### config.mk
export PLATFORM = ihp-sg13g2
export DESIGN_NAME = swap_sequencer
export DESIGN_NICKNAME = d
export VERILOG_FILES = /design/src/rtl/swap_pkg.sv /design/src/rtl/swap_fifo.sv /design/src/rtl/swap_sequencer.sv
export SDC_FILE = /design/constraint.sdc
export NUM_CORES = 1
export LEC_CHECK = 0
export ABC_CLOCK_PERIOD_IN_PS = 4100
export BUFFER_PORTS_ARGS = -buffer_cell sg13g2_buf_2
export CORE_MARGIN = 25
export CORE_UTILIZATION = 60
export DETAILED_ROUTE_END_ITERATION = 16
export GPL_TIMING_DRIVEN = 0
export PLACE_DENSITY = 0.85
export SETUP_SLACK_MARGIN = 0.02
export SYNTH_ARGS = -nofsm -noshare
export SYNTH_HDL_FRONTEND = slang
export SYNTH_HIERARCHICAL = 1
export SYNTH_SLANG_ARGS = --single-unit
### constraint.sdc
create_clock -name clk -period 4.1 [get_ports clk]
set_clock_uncertainty 0.1 [all_clocks]
set_input_delay 0 -clock clk [delete_from_list [all_inputs] [get_ports clk]]
set_output_delay 0 -clock clk [all_outputs]
set_load 0.05 [all_outputs]
### src/rtl/swap_pkg.sv
// swap_pkg: shared types and helpers for the swap sequencer.
//   reg_idx_t   : 2-bit mapper register index
//   swap_req_t  : one swap request {a, b}
//   seq_state_t : sequencer FSM states
//   map_t       : packed shadow mapping table, entry i holds m[i]
package swap_pkg;

    localparam int NUM_REGS = 4;

    typedef logic [1:0] reg_idx_t;

    typedef struct packed {
        reg_idx_t a;
        reg_idx_t b;
    } swap_req_t;

    typedef enum logic [1:0] {
        IDLE    = 2'd0,
        DRAIN   = 2'd1,
        RESTORE = 2'd2
    } seq_state_t;

    typedef logic [NUM_REGS-1:0][1:0] map_t;

    localparam map_t IDENTITY_MAP = {2'd3, 2'd2, 2'd1, 2'd0};

    // True when every entry maps to itself.
    function automatic logic map_is_identity(input map_t m);
        logic ok;
        ok = 1'b1;
        for (int i = 0; i < NUM_REGS; i++) begin
            if (m[i] != reg_idx_t'(i)) begin
                ok = 1'b0;
            end
        end
        return ok;
    endfunction

    // Corrective swap: lowest i with m[i]!=i, paired with the j holding i.
    // Scanning downwards lets the lowest mismatching index win.
    function automatic swap_req_t restore_step(input map_t m);
        swap_req_t s;
        s.a = 2'd0;
        s.b = 2'd0;
        for (int i = NUM_REGS - 1; i >= 0; i--) begin
            if (m[i] != reg_idx_t'(i)) begin
                s.a = reg_idx_t'(i);
            end
        end
        for (int j = 0; j < NUM_REGS; j++) begin
            if (m[j] == s.a) begin
                s.b = reg_idx_t'(j);
            end
        end
        return s;
    endfunction

endpackage

### src/rtl/swap_fifo.sv
// swap_fifo: synchronous FIFO of swap_req_t.
// Ports: clk, reset (async, active-high), i_push/i_pop (ignored when
// full/empty respectively), din, dout (head, combinational), full, empty,
// count (occupancy, $clog2(DEPTH)+1 bits).
module swap_fifo
    import swap_pkg::*;
#(
    parameter int DEPTH = 4
) (
    input  logic                     clk,
    input  logic                     reset,
    input  logic                     i_push,
    input  logic                     i_pop,
    input  swap_req_t                i_din,
    output swap_req_t                o_dout,
    output logic                     o_full,
    output logic                     o_empty,
    output logic [$clog2(DEPTH):0]   o_count
);

    localparam int AW = $clog2(DEPTH);
    localparam int CW = AW + 1;

    swap_req_t         r_mem [DEPTH];
    logic [AW-1:0]     r_wr_ptr;
    logic [AW-1:0]     r_rd_ptr;
    logic [CW-1:0]     r_count;
    logic              w_push;
    logic              w_pop;

    assign o_full  = (r_count == CW'(DEPTH));
    assign o_empty = (r_count == CW'(0));
    assign o_count = r_count;
    assign o_dout  = r_mem[r_rd_ptr];
    assign w_push  = i_push && !o_full;
    assign w_pop   = i_pop && !o_empty;

    // Entry storage; contents are don't-care until written.
    always_ff @(posedge clk) begin
        if (w_push) begin
            r_mem[r_wr_ptr] <= i_din;
        end
    end

    // Pointers and occupancy; a simultaneous push and pop leaves the count unchanged.
    always_ff @(posedge clk or posedge reset) begin
        if (reset) begin
            r_wr_ptr <= AW'(0);
            r_rd_ptr <= AW'(0);
            r_count  <= CW'(0);
        end else begin
            if (w_push) begin
                r_wr_ptr <= r_wr_ptr + AW'(1);
            end
            if (w_pop) begin
                r_rd_ptr <= r_rd_ptr + AW'(1);
            end
            case ({w_push, w_pop})
                2'b10:   r_count <= r_count + CW'(1);
                2'b01:   r_count <= r_count - CW'(1);
                default: r_count <= r_count;
            endcase
        end
    end

endmodule

### src/rtl/swap_sequencer.sv
// swap_sequencer: owns the Register_Mapper doSWAP port.
// Queues swap requests (valid/ready), issues one per non-stalled cycle,
// keeps a shadow of the mapping table and reports whether it is identity.
// With SWAP_RESTORE_EN defined, restore_req drains the queue and then issues
// the minimal corrective swaps back to identity; otherwise restore_req is
// ignored and restore_busy/restore_done are held low.
// Ports: clk, reset (async, active-high), stall, req_valid/req_a/req_b/
// req_ready (request queue), restore_req/restore_busy/restore_done,
// swap_en/swap_r1/swap_r2 (registered mapper drive), identity, q_count.
module swap_sequencer
    import swap_pkg::*;
#(
    parameter int DEPTH = 4
) (
    input  logic                    clk,
    input  logic                    reset,
    input  logic                    stall,
    input  logic                    req_valid,
    input  logic [1:0]              req_a,
    input  logic [1:0]              req_b,
    output logic                    req_ready,
    input  logic                    restore_req,
    output logic                    restore_busy,
    output logic                    restore_done,
    output logic                    swap_en,
    output logic [1:0]              swap_r1,
    output logic [1:0]              swap_r2,
    output logic                    identity,
    output logic [$clog2(DEPTH):0]  q_count
);

    logic       r_swap_en;
    reg_idx_t   r_swap_r1;
    reg_idx_t   r_swap_r2;
    map_t       r_map;

    logic       w_push;
    logic       w_pop;
    logic       w_full;
    logic       w_empty;
    logic       w_idle;
    logic       w_drain;
    logic       w_fix_issue;
    logic       w_issue;
    swap_req_t  w_head;
    swap_req_t  w_req;
    swap_req_t  w_sel;

    assign w_req.a = req_a;
    assign w_req.b = req_b;

    swap_fifo #(.DEPTH(DEPTH)) u_fifo (
        .clk     (clk),
        .reset   (reset),
        .i_push  (w_push),
        .i_pop   (w_pop),
        .i_din   (w_req),
        .o_dout  (w_head),
        .o_full  (w_full),
        .o_empty (w_empty),
        .o_count (q_count)
    );

`ifdef SWAP_RESTORE_EN
    seq_state_t r_state;
    logic       r_restore_done;
    swap_req_t  w_fix;

    assign w_idle       = (r_state == IDLE);
    assign w_drain      = (r_state == DRAIN);
    assign w_fix        = restore_step(r_map);
    assign w_fix_issue  = (r_state == RESTORE) && !identity && !stall;
    assign w_sel        = w_pop ? w_head : w_fix;
    assign restore_busy = !w_idle;
    assign restore_done = r_restore_done;

    // Restore FSM: IDLE -> DRAIN (empty queue) -> RESTORE (until identity) -> IDLE.
    always_ff @(posedge clk or posedge reset) begin
        if (reset) begin
            r_state        <= IDLE;
            r_restore_done <= 1'b0;
        end else begin
            r_restore_done <= 1'b0;
            case (r_state)
                IDLE: begin
                    if (restore_req) begin
                        r_state <= DRAIN;
                    end
                end
                DRAIN: begin
                    if (w_empty) begin
                        r_state <= RESTORE;
                    end
                end
                RESTORE: begin
                    if (identity) begin
                        r_state        <= IDLE;
                        r_restore_done <= 1'b1;
                    end
                end
                default: r_state <= IDLE;
            endcase
        end
    end
`else
    logic w_unused_restore;

    assign w_unused_restore = restore_req;
    assign w_idle       = 1'b1;
    assign w_drain      = 1'b0;
    assign w_fix_issue  = 1'b0;
    assign w_sel        = w_head;
    assign restore_busy = 1'b0;
    assign restore_done = 1'b0;
`endif

    assign req_ready = !w_full && w_idle;
    assign w_push    = req_valid && req_ready;
    assign w_pop     = !w_empty && !stall && (w_idle || w_drain);
    assign w_issue   = w_pop || w_fix_issue;
    assign identity  = map_is_identity(r_map);

    assign swap_en = r_swap_en;
    assign swap_r1 = r_swap_r1;
    assign swap_r2 = r_swap_r2;

    // Mapper drive and shadow map; the shadow runs one edge ahead of the mapper.
    always_ff @(posedge clk or posedge reset) begin
        if (reset) begin
            r_swap_en <= 1'b0;
            r_swap_r1 <= 2'd0;
            r_swap_r2 <= 2'd0;
            r_map     <= IDENTITY_MAP;
        end else begin
            r_swap_en <= w_issue;
            if (w_issue) begin
                r_swap_r1        <= w_sel.a;
                r_swap_r2        <= w_sel.b;
                r_map[w_sel.a]   <= r_map[w_sel.b];
                r_map[w_sel.b]   <= r_map[w_sel.a];
            end
        end
    end

endmodule
==> reports/results.txt, run 1 <==
The run finished with clean final reports. Final routed wire length divided by cell count: 26.7 µm. The tools report the initial detailed-routing violation count as 86. TritonCTS built the clock tree.

The initial antenna violation count came out at 0. Cell area after technology mapping: 0.00370 mm². Summed over all instances, the cell type with the most area after synthesis is sg13g2_dfrbpq_1. The critical path required time is 4.11 ns. The clock network latency to the later pin of the worst-skew pair came out at 0.22 ns.

For this run, design rule violations remaining after detail routing come to 0. Measured along the x axis, the die boundary spans 129 µm. Clock-pin slew was measured on the worst setup and hold paths at 0.04 ns. In this run the critical register-to-register path is captured at r_map[0].

Buffers placed on the I/O ports in this run total 17. Max-cap violations in this run came to 0. Derived from the worst setup path, the maximum achievable clock frequency is 0.564 GHz. Clock tree synthesis inserted a total of 9 buffers.

The mean instance size in the synthesized netlist was 20.2 µm²; the number of global-route vias before repair was 1,572. For the total half-perimeter wirelength after legalization and detailed placement, the log shows 5.01 mm. The cell with the most instances on the worst path was sg13g2_buf_1.

The congestion estimate from routability-driven global placement came to 0.508. After routing, the total negative slack on setup checks comes to 0 ns. Summing all multi-input logic gate instances after layout gives 0.00165 mm². The logs give 6.47 mm for the detailed-route wire length and 2.33 ns for the worst setup slack after layout. The run gives 0 as the number of buffers added for setup after CTS. The initialized floorplan defines 20 standard-cell rows. For the net switching power of the design, the log shows 0.000611 W. The number of buffers and inverters on the critical path is 3.

For the total congestion overflow after global routing, the log shows 0. The number of buffers on the longest clock path came out at 2. The run gives 0 as the number of max-fanout violations in the final report. Using the TritonRoute via totals, the vias-per-cell ratio works out to 6.53.

Part of the total power dissipated in sequential elements: 0.426. The critical path arrival is 1.78 ns. The initial core utilization came out at 0.629. The critical path is of the flip-flop to flip-flop type. The logs give 1,580 for the overall via count from detail_route and 3.37 mV for the worst vdd rail ir drop. The finished layout holds 242 standard cells, fillers aside.

Counting the fill cells in the layout gives 260. The count of final hold-check violations is 0. Timing analysis after detailed placement gives a worst setup slack of 2.31 ns.

The clock net in this run drives a total of 36 sinks. In the final design database the tool counted 249 nets. Gates resized during post-CTS repair numbered 0.

The clock root buffer was sg13g2_buf_4. Traced cell by cell, the critical path runs through buf_1, mux4_1, buf_8, buf_1, nor2_1, o21ai_1, a22oi_1, nand2_1. Post-route clock period utilization: 0.433. Shortest clock period the worst path allows after layout: 1.77 ns. The top-area cell type share of the netlist area was 0.477; the standby leakage power was 129 nW. The most used flip-flop cell after synthesis is sg13g2_dfrbpq_1.

In this run the vertical extent of the chip is 129 µm. The largest single stage delay on the critical path is 0.36 ns. The internal power consumption is 0.00126 W.

The fraction of layout instances using a drive strength above 1 works out to 0.178. Hold timing on the final database bottoms out at a slack of 0.0462 ns. Leaving out fill and tap cells, the most frequent cells in the layout are 36 x sg13g2_dfrbpq_1, 21 x sg13g2_mux2_1, 17 x sg13g2_buf_2. The H-tree generated during clock tree synthesis spans 3 levels. The category of the worst setup path launch point is a flip-flop. 0 antenna diodes ended up in the layout.

During I/O placement, the number of pins put on the boundary was 21. The classification of the worst-slack hold path is primary input to asynchronous set/reset pin. Relative to the synthesized area, the layout overhead comes to 15.2%. The total of warnings raised by yosys is 4.

The maximum net fanout on the critical path was 8. In this run the critical register-to-register path is launched from u_fifo/r_rd_ptr[0]. Setup violations remaining at the end of the flow were counted as 0. The run gives 10.2 mm as the first-pass GRT wire length. The worst register-to-register path has a setup slack of 2.33 ns. The sequential-to-total area share from yosys stat was 0.477; the clock network fraction of total power was 0.089.

The tools report the power consumption as 0.00187 W. Setup repair after global routing left no endpoint under its margin. The cell depth of the worst flop-to-flop path works out to 8. The measured slew at the worst slew-check pin was 0.352 ns; the post-synthesis instance total was 183.

Number of synthesized register bits: 36. The tools report the number of library cell types mapped by synthesis as 33. The leading cell type in the layout, fill and taps excluded is sg13g2_dfrbpq_1.

The die covers 0.0165 mm². Highest-delay cell along the critical path: sg13g2_mux4_1. For the overall track demand over capacity in global routing, the log shows 0.0576. The final max-slew violation count is 0, and the power per unit of standard cell area is 438 mW/mm².

Number of nets with antenna violations after detailed routing: 0. Combinational share of power: 0.485. Share of total power consumed by net switching: 0.327. Across the placement rows, the number of tap cells is 0. In this run the number of cells on the critical path is 8. The number of placed cells counting well taps came out at 224. By area the synthesized netlist is led by sg13g2_dfrbpq_1 48%, sg13g2_mux2_1 10%, sg13g2_mux4_1 9.3%.

The normalized max-slew margin was 0.860. Entering global routing, the biggest net connects 9 pins. Type of destination of the critical path: a flip-flop. The area used by sequential logic in the layout was 0.00176 mm². The area inside the core boundary was 0.00588 mm²; the number of detailed-routing iterations run before antenna repair was 4. The kind of cell with the highest combined delay along the critical path is buffers and inverters.
## power groups by stage
stage          Sequential, W  Combinational, W  Clock, W
6_report            0.000795          0.000907  0.000166
5_1_grt             0.000812          0.000972  0.000183
4_1_cts             0.000796          0.000904  0.000168
3_5_place_dp        0.000801          0.000896         0
3_3_place_gp        0.000795          0.000829         0
2_1_floorplan       0.000839          0.000659         0
## final cells by class
type	instances	area share
inverter	15	0.0264
buffer	10	0.0379
clock buffer	9	0.0307
clock inverter	4	0.00511
sequential	36	0.414
timing repair buffer	30	0.0690
tie	18	0.0307
multi-input combinational	120	0.387
## through the flow
| stage | cell area, µm² | utilization |
|---|---|---|
| 6_report | 4260 | 0.725 |
| 3_5_place_dp | 4030 | 0.685 |
| 4_1_cts | 4260 | 0.725 |
| 5_1_grt | 4260 | 0.725 |
| 3_3_place_gp | 3970 | 0.675 |
| 2_1_floorplan | 3820 | - |
## registers in the layout (all words and copies together) (netlist names)
| signal | count |
|---|---|
| swap_r2 | 2 |
| u_fifo/r_rd_ptr | 2 |
| r_map | 8 |
| u_fifo/o_count | 3 |
| swap_en | 1 |
| u_fifo/r_wr_ptr | 2 |
| u_fifo/r_mem | 16 |
| swap_r1 | 2 |
## cells by family (layout without fill, tap and decap cells)
logic type,after synthesis,after routing,synth area share
and+or+nand+nor,64,64,0.171
DFF,36,36,0.477
muxes,30,30,0.196
buffers and inverters,25,68,0.0741
AOI/OAI and AO/OA,21,21,0.0588
xor gates and xnor gates,5,5,0.0196
other,2,18,0.00392
## worst max path at each step
stage	startpoint	end	slack [ns]
6_report	u_fifo/r_rd_ptr[0]	r_map[0]	2.33
5_1_grt	u_fifo/r_rd_ptr[0]	r_map[0]	2.16
4_1_cts	u_fifo/r_rd_ptr[0]	r_map[0]	2.30
3_5_place_dp	u_fifo/r_rd_ptr[0]	r_map[0]	2.31
3_3_place_gp	u_fifo/r_rd_ptr[0]	r_map[6]	2.55
2_1_floorplan	u_fifo/o_count[2]	u_fifo/o_count[1]	2.51
## layer usage
layer	GRT usage	vias to the layer above	routed length [µm]
Metal2	0.164	722	3670
Metal3	0.0751	72	2450
Metal4	0.00173	3	343
Metal1	-	783	-
Metal5	0	-	7
## synthesized netlist by cell type, types with 3 or more instances
cell type / count
sg13g2_dfrbpq_1: 36
sg13g2_mux2_1: 21
sg13g2_inv_1: 12
sg13g2_nand2_1: 11
sg13g2_o21ai_1: 10
sg13g2_mux4_1: 9
sg13g2_nor2_1: 8
sg13g2_nand2b_1: 7
sg13g2_nand3_1: 7
sg13g2_nor2b_1: 7
sg13g2_a22oi_1: 5
sg13g2_and2_1: 5
sg13g2_buf_8: 5
sg13g2_nor3_1: 5
sg13g2_buf_1: 4
sg13g2_nor4_2: 4
sg13g2_xnor2_1: 4
sg13g2_nor3_2: 3
## what timing repair did
item                       4_1_cts  5_1_grt
hold buffers                     5        0
setup endpoints to repair        0        0
hold endpoints to repair        17        0
## worst register-to-register path: cells and delay by family, from the launching register on
family	cells	stage delay, ns
AND/OR/NAND/NOR	2	0.27
AO/OA/AOI/OAI	2	0.26
multiplexers	1	0.36
buffers and inverters	3	0.50
flip-flops	1	0.17
Power figures use the tool's default switching activity.
==> inputs of run 2 (changes only) <==
--- a/config.mk
+++ b/config.mk
@@ -5,13 +5,13 @@
 export SDC_FILE = /design/constraint.sdc
 export NUM_CORES = 1
 export LEC_CHECK = 0
-export ABC_CLOCK_PERIOD_IN_PS = 4100
+export ABC_CLOCK_PERIOD_IN_PS = 1700
 export BUFFER_PORTS_ARGS = -buffer_cell sg13g2_buf_2
 export CORE_MARGIN = 25
-export CORE_UTILIZATION = 60
+export CORE_UTILIZATION = 59
 export DETAILED_ROUTE_END_ITERATION = 16
 export GPL_TIMING_DRIVEN = 0
-export PLACE_DENSITY = 0.85
+export PLACE_DENSITY = 0.84
 export SETUP_SLACK_MARGIN = 0.02
 export SYNTH_ARGS = -nofsm -noshare
 export SYNTH_HDL_FRONTEND = slang
==> constraint.sdc (replaced) <==
create_clock -name clk -period 1.7 [get_ports clk]
set_clock_uncertainty 0.1 [all_clocks]
set_input_delay 0 -clock clk [delete_from_list [all_inputs] [get_ports clk]]
set_output_delay 0 -clock clk [all_outputs]
set_load 0.05 [all_outputs]
==> run 2 against run 1 <==
- critical path depth decreased by 2
- die area up 1.0%
- wire length is 3.6% lower
- power is 140% higher
- design area increased by 0.30%
- combinational power is 140% higher
- count of clock-buffer cells in the layout stayed put
- final cell count fell by 0.41%
- register-to-register slack got worse by 2.2 ns
- highest routed layer is now Metal4
==> reports/results.txt, run 2 (same netlist as run 1, synthesis figures left out) <==
In the layout the commonest cells are 34 x sg13g2_dfrbpq_1, 21 x sg13g2_mux2_1, 18 x sg13g2_buf_2. The worst setup path is captured at a flip-flop. The number of buffer and inverter stages on the critical path was 2 (-1). The sink count of the clock tree was 36 (unchanged); the layout net count was 248 (-0.40%). The cell family contributing the most delay on the critical path is multiplexers. Overall track demand over capacity in global routing: 0.0540 (-0.00357). The total congestion overflow after global routing was 0 (unchanged). The number of max-fanout violations in the final report is 0 (unchanged).

In this run the critical register-to-register path is captured at r_map[5]. The setup path with the least slack is of type flip-flop to flip-flop. The number of placed cells counting well taps was 224 (unchanged); the fraction of the core area covered by cells at the end of the flow was 0.718 (-0.00671). The shortest clock period the worst path allows after layout is 1.58 ns (-0.196 ns). The measured slew at the worst slew-check pin works out to 0.333 ns (-0.0188 ns). The tools report the critical path required time as 1.68 ns (-2.43 ns).

For the slack of the worst reg-to-reg path, the log shows 0.12 ns (-2.20 ns). The number of violations of the max-capacitance limit was 0 (unchanged). The critical path arrival is 1.56 ns (-0.22 ns). For the normalized max-slew margin, the log shows 0.867 (+0.00749). The fraction of layout instances using a drive strength above 1 works out to 0.203 (+0.0256). The initial core utilization was 0.622 (-0.00767). The clock root buffer was sg13g2_buf_4. The logs give 68 (-21%) for the initial detailed-routing violation count and 0.00595 mm² (+1.2%) for the area inside the core boundary. The average via count per standard cell was 6.23 (-4.5%); the initial antenna violation count was 0 (unchanged). Leaving out fill and tap cells, the most frequent cell in the layout is sg13g2_dfrbpq_1. Traced cell by cell, the critical path runs through mux4_1, buf_8, buf_1, nor2b_1, o21ai_1, a221oi_1. Path length in cells of the critical path: 6 (-2). For the final setup violation count, the log shows 0 (unchanged). Highest-delay cell along the critical path: sg13g2_mux4_1.

The cell depth of the worst flop-to-flop path was 6 (-2). The standby leakage power came out at 133 nW (+2.7%). The worst register-to-register path begins at u_fifo/r_rd_ptr[0]. The tap cell instance count was 0 (unchanged); the number of buffers on the longest clock path was 2 (unchanged). For the DRC violation count after routing, the log shows 0 (unchanged). The run gives 0.0167 mm² (+1.0%) as the die footprint.

The maximum net fanout on the critical path came out at 8 (unchanged). The final cell count without fillers was 241 (-0.41%); the final routed wire length divided by cell count was 25.9 µm (-3.2%). Pre-CTS setup slack: -0.0128 ns (-2.32 ns). Worst setup slack after layout: 0.123 ns (-2.20 ns). More flip-flops sit in one register than any other, and that register is u_fifo/r_mem. The weighted congestion reported at the end of routability-driven placement was 0.473 (-6.9%); the number of flip-flops under the largest register name was 16 (unchanged). Clock network latency to the later pin of the worst-skew pair: 0.22 ns (about the same). The horizontal die dimension is 129 µm (+0.51%), and the final max-slew violation count is 0 (unchanged). The maximum clock frequency came out at 0.634 GHz (+12%). The number of detailed-routing iterations run before antenna repair was 4 (unchanged). The row count is 20 (unchanged), and the area growth from synthesis to layout is 15.5%.

The clock input transition at the sequential cells of the worst setup and hold paths works out to 0.04 ns (about the same). For the detailed-route wire length, the log shows 6.24 mm (-3.6%). The path class of the tightest hold or removal check is primary input to asynchronous set/reset pin. The run gives 0 (unchanged) as the count of final hold-check violations.

The tools report the number of global-route vias before repair as 1,545 (-1.7%). The tools report the first-pass GRT wire length as 9.86 mm (-3.0%). The run finished with clean final reports.

The most critical setup path has its endpoint at r_map[5]. The total CTS buffers came out at 9 (unchanged). The logs give 0 (unchanged) for the number of nets with antenna violations after detailed routing and 3 (unchanged) for the maximum level of the CTS H-tree.

The run gives 21 (unchanged) as the boundary pin count. The power per unit of standard cell area is 1050 mW/mm² (+140%), and the number of input and output port buffers inserted is 17 (unchanged). Total half-perimeter wirelength after legalization and detailed placement: 4.87 mm (-2.8%). Stage delay of the slowest cell on the critical path: 0.31 ns (-0.05 ns). The overall via count from detail_route is 1,502 (-4.9%). Setup repair after global routing could not meet its margin everywhere. For the worst vdd rail ir drop, the log shows 6.90 mV (+100%). Height of the chip: 129 µm (+0.51%). The critical path starts at u_fifo/r_rd_ptr[0]. The tools report the category of the worst setup path launch point as a flip-flop. The number of diodes was 0 (unchanged); the post-route clock period utilization was 0.928 (+0.495). The run gives 9 (unchanged) as the pin count of the biggest net entering global routing.

TritonCTS built the clock tree.
run 2: cell types whose count changed in the layout (fill, tap and decap cells not counted), sizes merged:
cell,delta
buf,-1
run 2: stage by stage:
step | TNS (ns) | hold WS, ns | instance area [µm²] | power, W
after global routing | 0 | 0.0555 | 4270 | 0.00473
after floorplan | 0 | 0.0292 | 3820 | 0.00361
after global placement | 0 | 0.113 | 3970 | 0.00392
after detailed placement | -0.0244 | 0.114 | 4030 | 0.00408
after CTS | 0 | 0.0475 | 4260 | 0.00449
final | 0 | 0.0584 | 4270 | 0.00450
run 2: how the worst min path moves through the flow:
stage	end	startpoint	slack, ns
floorplan	u_fifo/r_mem[0][0]	req_b[0]	0.03
global placement	u_fifo/r_mem[3][2]	req_a[0]	0.11
detailed placement	u_fifo/r_mem[3][1]	req_b[1]	0.11
CTS	u_fifo/r_rd_ptr[0]	reset	0.05
global route	u_fifo/r_rd_ptr[0]	reset	0.06
finish	u_fifo/r_rd_ptr[0]	reset	0.06
run 2: power breakdown:
group          internal (W)  switching [W]
clock              0.000201       0.000196
combinational       0.00112        0.00103
sequential          0.00172       0.000230
total               0.00304        0.00146
run 2: area by class of cell:
class / instances / area (µm²)
Tie cell: 18 / 131
Timing Repair Buffer: 30 / 296
Clock inverter: 4 / 21.8
Buffer: 9 / 154
Multi-Input combinational cell: 120 / 1660
Inverter: 15 / 112
Fill cell: 270 / 1680
Sequential cell: 36 / 1770
Clock buffer: 9 / 131
run 2: per-layer routing:
layer / global-route usage / routed length (µm) / part of all wire
Metal3: 0.0777 / 2480 / 0.40
Metal5: 0 / 0 / 0
Metal4: 0.00171 / 166 / 0.027
Metal2: 0.145 / 3590 / 0.58
run 2: repair_timing:
item,CTS,global route
endpoints found under the hold margin,17,0
setup buffers,0,0
hold buffers,5,0
resized for setup,1,5
pin swaps,0,0
setup endpoints to repair,12,11
==> inputs of run 3 (changes only) <==
==> constraint.sdc (replaced) <==
create_clock -name clk -period 1.7 [get_ports clk]
set_clock_uncertainty 0.1 [all_clocks]
set_input_delay 0 -clock clk [delete_from_list [all_inputs] [get_ports clk]]
set_output_delay 0 -clock clk [all_outputs]
set_load 0.1 [all_outputs]
==> run 3 against run 2 <==
- count of clock-buffer cells in the layout unchanged
- sequential share of layout area hardly changed
- flip-flop and latch count unchanged
- utilization rose by 0.091 points
- non-clock buffer count is the same
- design area grew 0.13%
==> reports/results.txt, run 3 (same netlist as run 1, synthesis figures left out) <==
The tools report the endpoint of the most critical register-to-register path as r_map[5]. The normalized max-slew margin is 0.870 (+0.00292). Compared with the post-synthesis result, the final layout area differs by 15.7%.

The logs give 0 (unchanged) for the number of buffers added for setup after CTS and 0 (unchanged) for the number of nets with antenna violations after detailed routing. The run gives 21 (unchanged) as the boundary pin count. The category of the worst setup path launch point was a flip-flop. The average via count per standard cell works out to 6.22 (-0.27%). The logs give 6.20 mm (-0.59%) for the detailed-route wire length and 0.00177 mm² (+0.20%) for the area used by sequential logic in the layout. Type of destination of the critical path: a flip-flop.

The fraction of layout instances using a drive strength above 1 was 0.216 (+0.0124). The DRC violation count after routing is 0 (unchanged). The number of diodes was 0 (unchanged). The pin count of the biggest net entering global routing is 9 (unchanged). For the clock network latency to the later pin of the worst-skew pair, the log shows 0.22 ns (about the same). The tree is rooted in a sg13g2_buf_4. The overall track demand over capacity in global routing was 0.0560 (+0.00199). The first-pass GRT wire length was 10.2 mm (+3.0%). The clock input transition at the sequential cells of the worst setup and hold paths was 0.04 ns (about the same); the tap cell instance count was 0 (unchanged).

The height of the chip is 129 µm (unchanged). In the layout the commonest cells are 32 x sg13g2_dfrbpq_1, 21 x sg13g2_mux2_1, 19 x sg13g2_buf_2. The shortest clock period the worst path allows after layout is 1.57 ns (-0.00396 ns). The logs give 0.463 (-2.1%) for the weighted congestion reported at the end of routability-driven placement and 9 (unchanged) for the total CTS buffers. For the count of final hold-check violations, the log shows 0 (unchanged). TritonCTS built the clock tree. For the critical path arrival, the log shows 1.54 ns (-0.02 ns). Final setup violation count: 0 (unchanged).

Final cell count without fillers: 241 (unchanged). The fraction of the core area covered by cells at the end of the flow is 0.719 (+0.000914). The initial antenna violation count was 0 (unchanged); the number of buffers on the longest clock path was 2 (unchanged). The maximum net fanout on the critical path was 8 (unchanged). The number of detailed-routing iterations run before antenna repair is 4 (unchanged), and the row count is 20 (unchanged).

Setup repair after global routing left no endpoint under its margin. The logs give 258 (-4.4%) for the number of fill cells and 0.13 ns (about the same) for the slack of the worst reg-to-reg path. The sink count of the clock tree is 36 (unchanged), and the post-route clock period utilization is 0.925 (-0.00233). In this run the critical register-to-register path is launched from u_fifo/r_rd_ptr[0]. Final routed wire length divided by cell count: 25.7 µm (-0.59%).

Leaving out fill and tap cells, the most frequent cell in the layout is sg13g2_dfrbpq_1. The area used by multi-input combinational logic came out at 0.00166 mm² (unchanged). The area of placed instances came out at 0.00403 mm² (+0.14%). Critical path required time: 1.67 ns (about the same). The number of input and output port buffers inserted works out to 17 (unchanged).

The final cell area excluding filler cells was 0.00428 mm² (+0.13%). For the die footprint, the log shows 0.0167 mm² (unchanged). Final max-slew violation count: 0 (unchanged).

The classification of the worst-slack hold path was primary input to asynchronous set/reset pin. The run gives 1,498 (-0.27%) as the overall via count from detail_route. The worst vdd rail ir drop is 11.1 mV (+62%), and the total congestion overflow after global routing is 0 (unchanged). Maximum clock frequency: 0.636 GHz (+0.25%). The horizontal die dimension is 129 µm (unchanged). The logs give 0 (unchanged) for the number of violations of the max-capacitance limit and 0.622 (unchanged) for the initial core utilization. The area inside the core boundary came out at 0.00595 mm² (unchanged).

The number of global-route vias before repair came out at 1,569 (+1.6%). The final sum of negative setup slack is 0 ns (unchanged). The flow ran to the end, and the final reports show no timing, DRC or antenna violations.

Register with the most flip-flops: u_fifo/r_mem. By startpoint and endpoint, the worst setup path is classified as flip-flop to flip-flop. The total half-perimeter wirelength after legalization and detailed placement came out at 4.80 mm (-1.4%).

The maximum level of the CTS H-tree is 3 (unchanged), and the layout net count is 248 (unchanged). The standby leakage power is 136 nW (+2.2%). The number of flip-flops under the largest register name was 16 (unchanged). The cell depth of the worst flop-to-flop path was 6 (unchanged); the number of max-fanout violations in the final report was 0 (unchanged). The logs give 84 (+24%) for the initial detailed-routing violation count and 0.00468 W (+3.9%) for the power consumption. The measured slew at the worst slew-check pin was 0.326 ns (-0.00732 ns); the number of placed cells counting well taps was 224 (unchanged).

The power per unit of standard cell area works out to 1090 mW/mm² (+3.8%).
## run 3: cell count changes in the layout (fill, tap and decap cells not counted)
| cell | delta |
|---|---|
| sg13g2_dfrbpq_1 | -2 |
| sg13g2_buf_2 | +1 |
| sg13g2_dfrbpq_2 | +2 |
| sg13g2_buf_1 | -1 |
## run 3: critical path: stages (launching register included)
cell	delay, ns
sg13g2_dfrbpq_2	0.27
sg13g2_mux4_1	0.32
sg13g2_buf_8	0.11
sg13g2_buf_1	0.16
sg13g2_nor2b_1	0.16
sg13g2_o21ai_1	0.14
sg13g2_a221oi_1	0.18
## run 3: repair_timing
item | 4_1_cts | 5_1_grt
endpoints found under the hold margin | 17 | 0
hold buffers | 5 | 0
setup endpoints to repair | 5 | 9
gates resized for setup | 3 | 3
pin swaps | 0 | 0
## run 3: metal layers
layer,wire (µm),vias up,global-route usage
Metal4,264,0,0.00428
Metal3,2320,48,0.0766
Metal5,0,-,0
Metal2,3620,673,0.153
Metal1,-,777,-
## run 3: worst max-delay path by stage
stage | start | end | slack (ns)
4_1_cts | u_fifo/r_rd_ptr[0] | r_map[5] | 0.04
3_5_place_dp | u_fifo/r_rd_ptr[0] | r_map[1] | -0.06
6_report | u_fifo/r_rd_ptr[0] | r_map[5] | 0.13
3_3_place_gp | u_fifo/r_rd_ptr[0] | r_map[6] | 0.14
5_1_grt | u_fifo/o_count[0] | u_fifo/o_count[1] | 0.04
2_1_floorplan | u_fifo/o_count[1] | u_fifo/o_count[1] | 0.12
## run 3: power breakdown
group	switching, W	internal, W
sequential	0.000216	0.00173
clock	0.000200	0.000201
combinational	0.00122	0.00112
total	0.00163	0.00305
## run 3: final cells by class
class	instances	area share
Clock buffer	9	0.0305
Timing Repair Buffer	30	0.0695
Multi-Input combinational cell	120	0.388
Buffer	9	0.0360
Tie cell	18	0.0305
Clock inverter	4	0.00509
Sequential cell	36	0.414
Inverter	15	0.0263
## run 3: per-stage QoR
| stage | hold slack, ns | setup slack [ns] |
|---|---|---|
| final | 0.0546 | 0.127 |
| after global placement | 0.112 | 0.136 |
| after detailed placement | 0.122 | -0.0556 |
| after global routing | 0.0601 | 0.0371 |
| after CTS | 0.0472 | 0.0356 |
| after floorplan | 0.0292 | 0.123 |
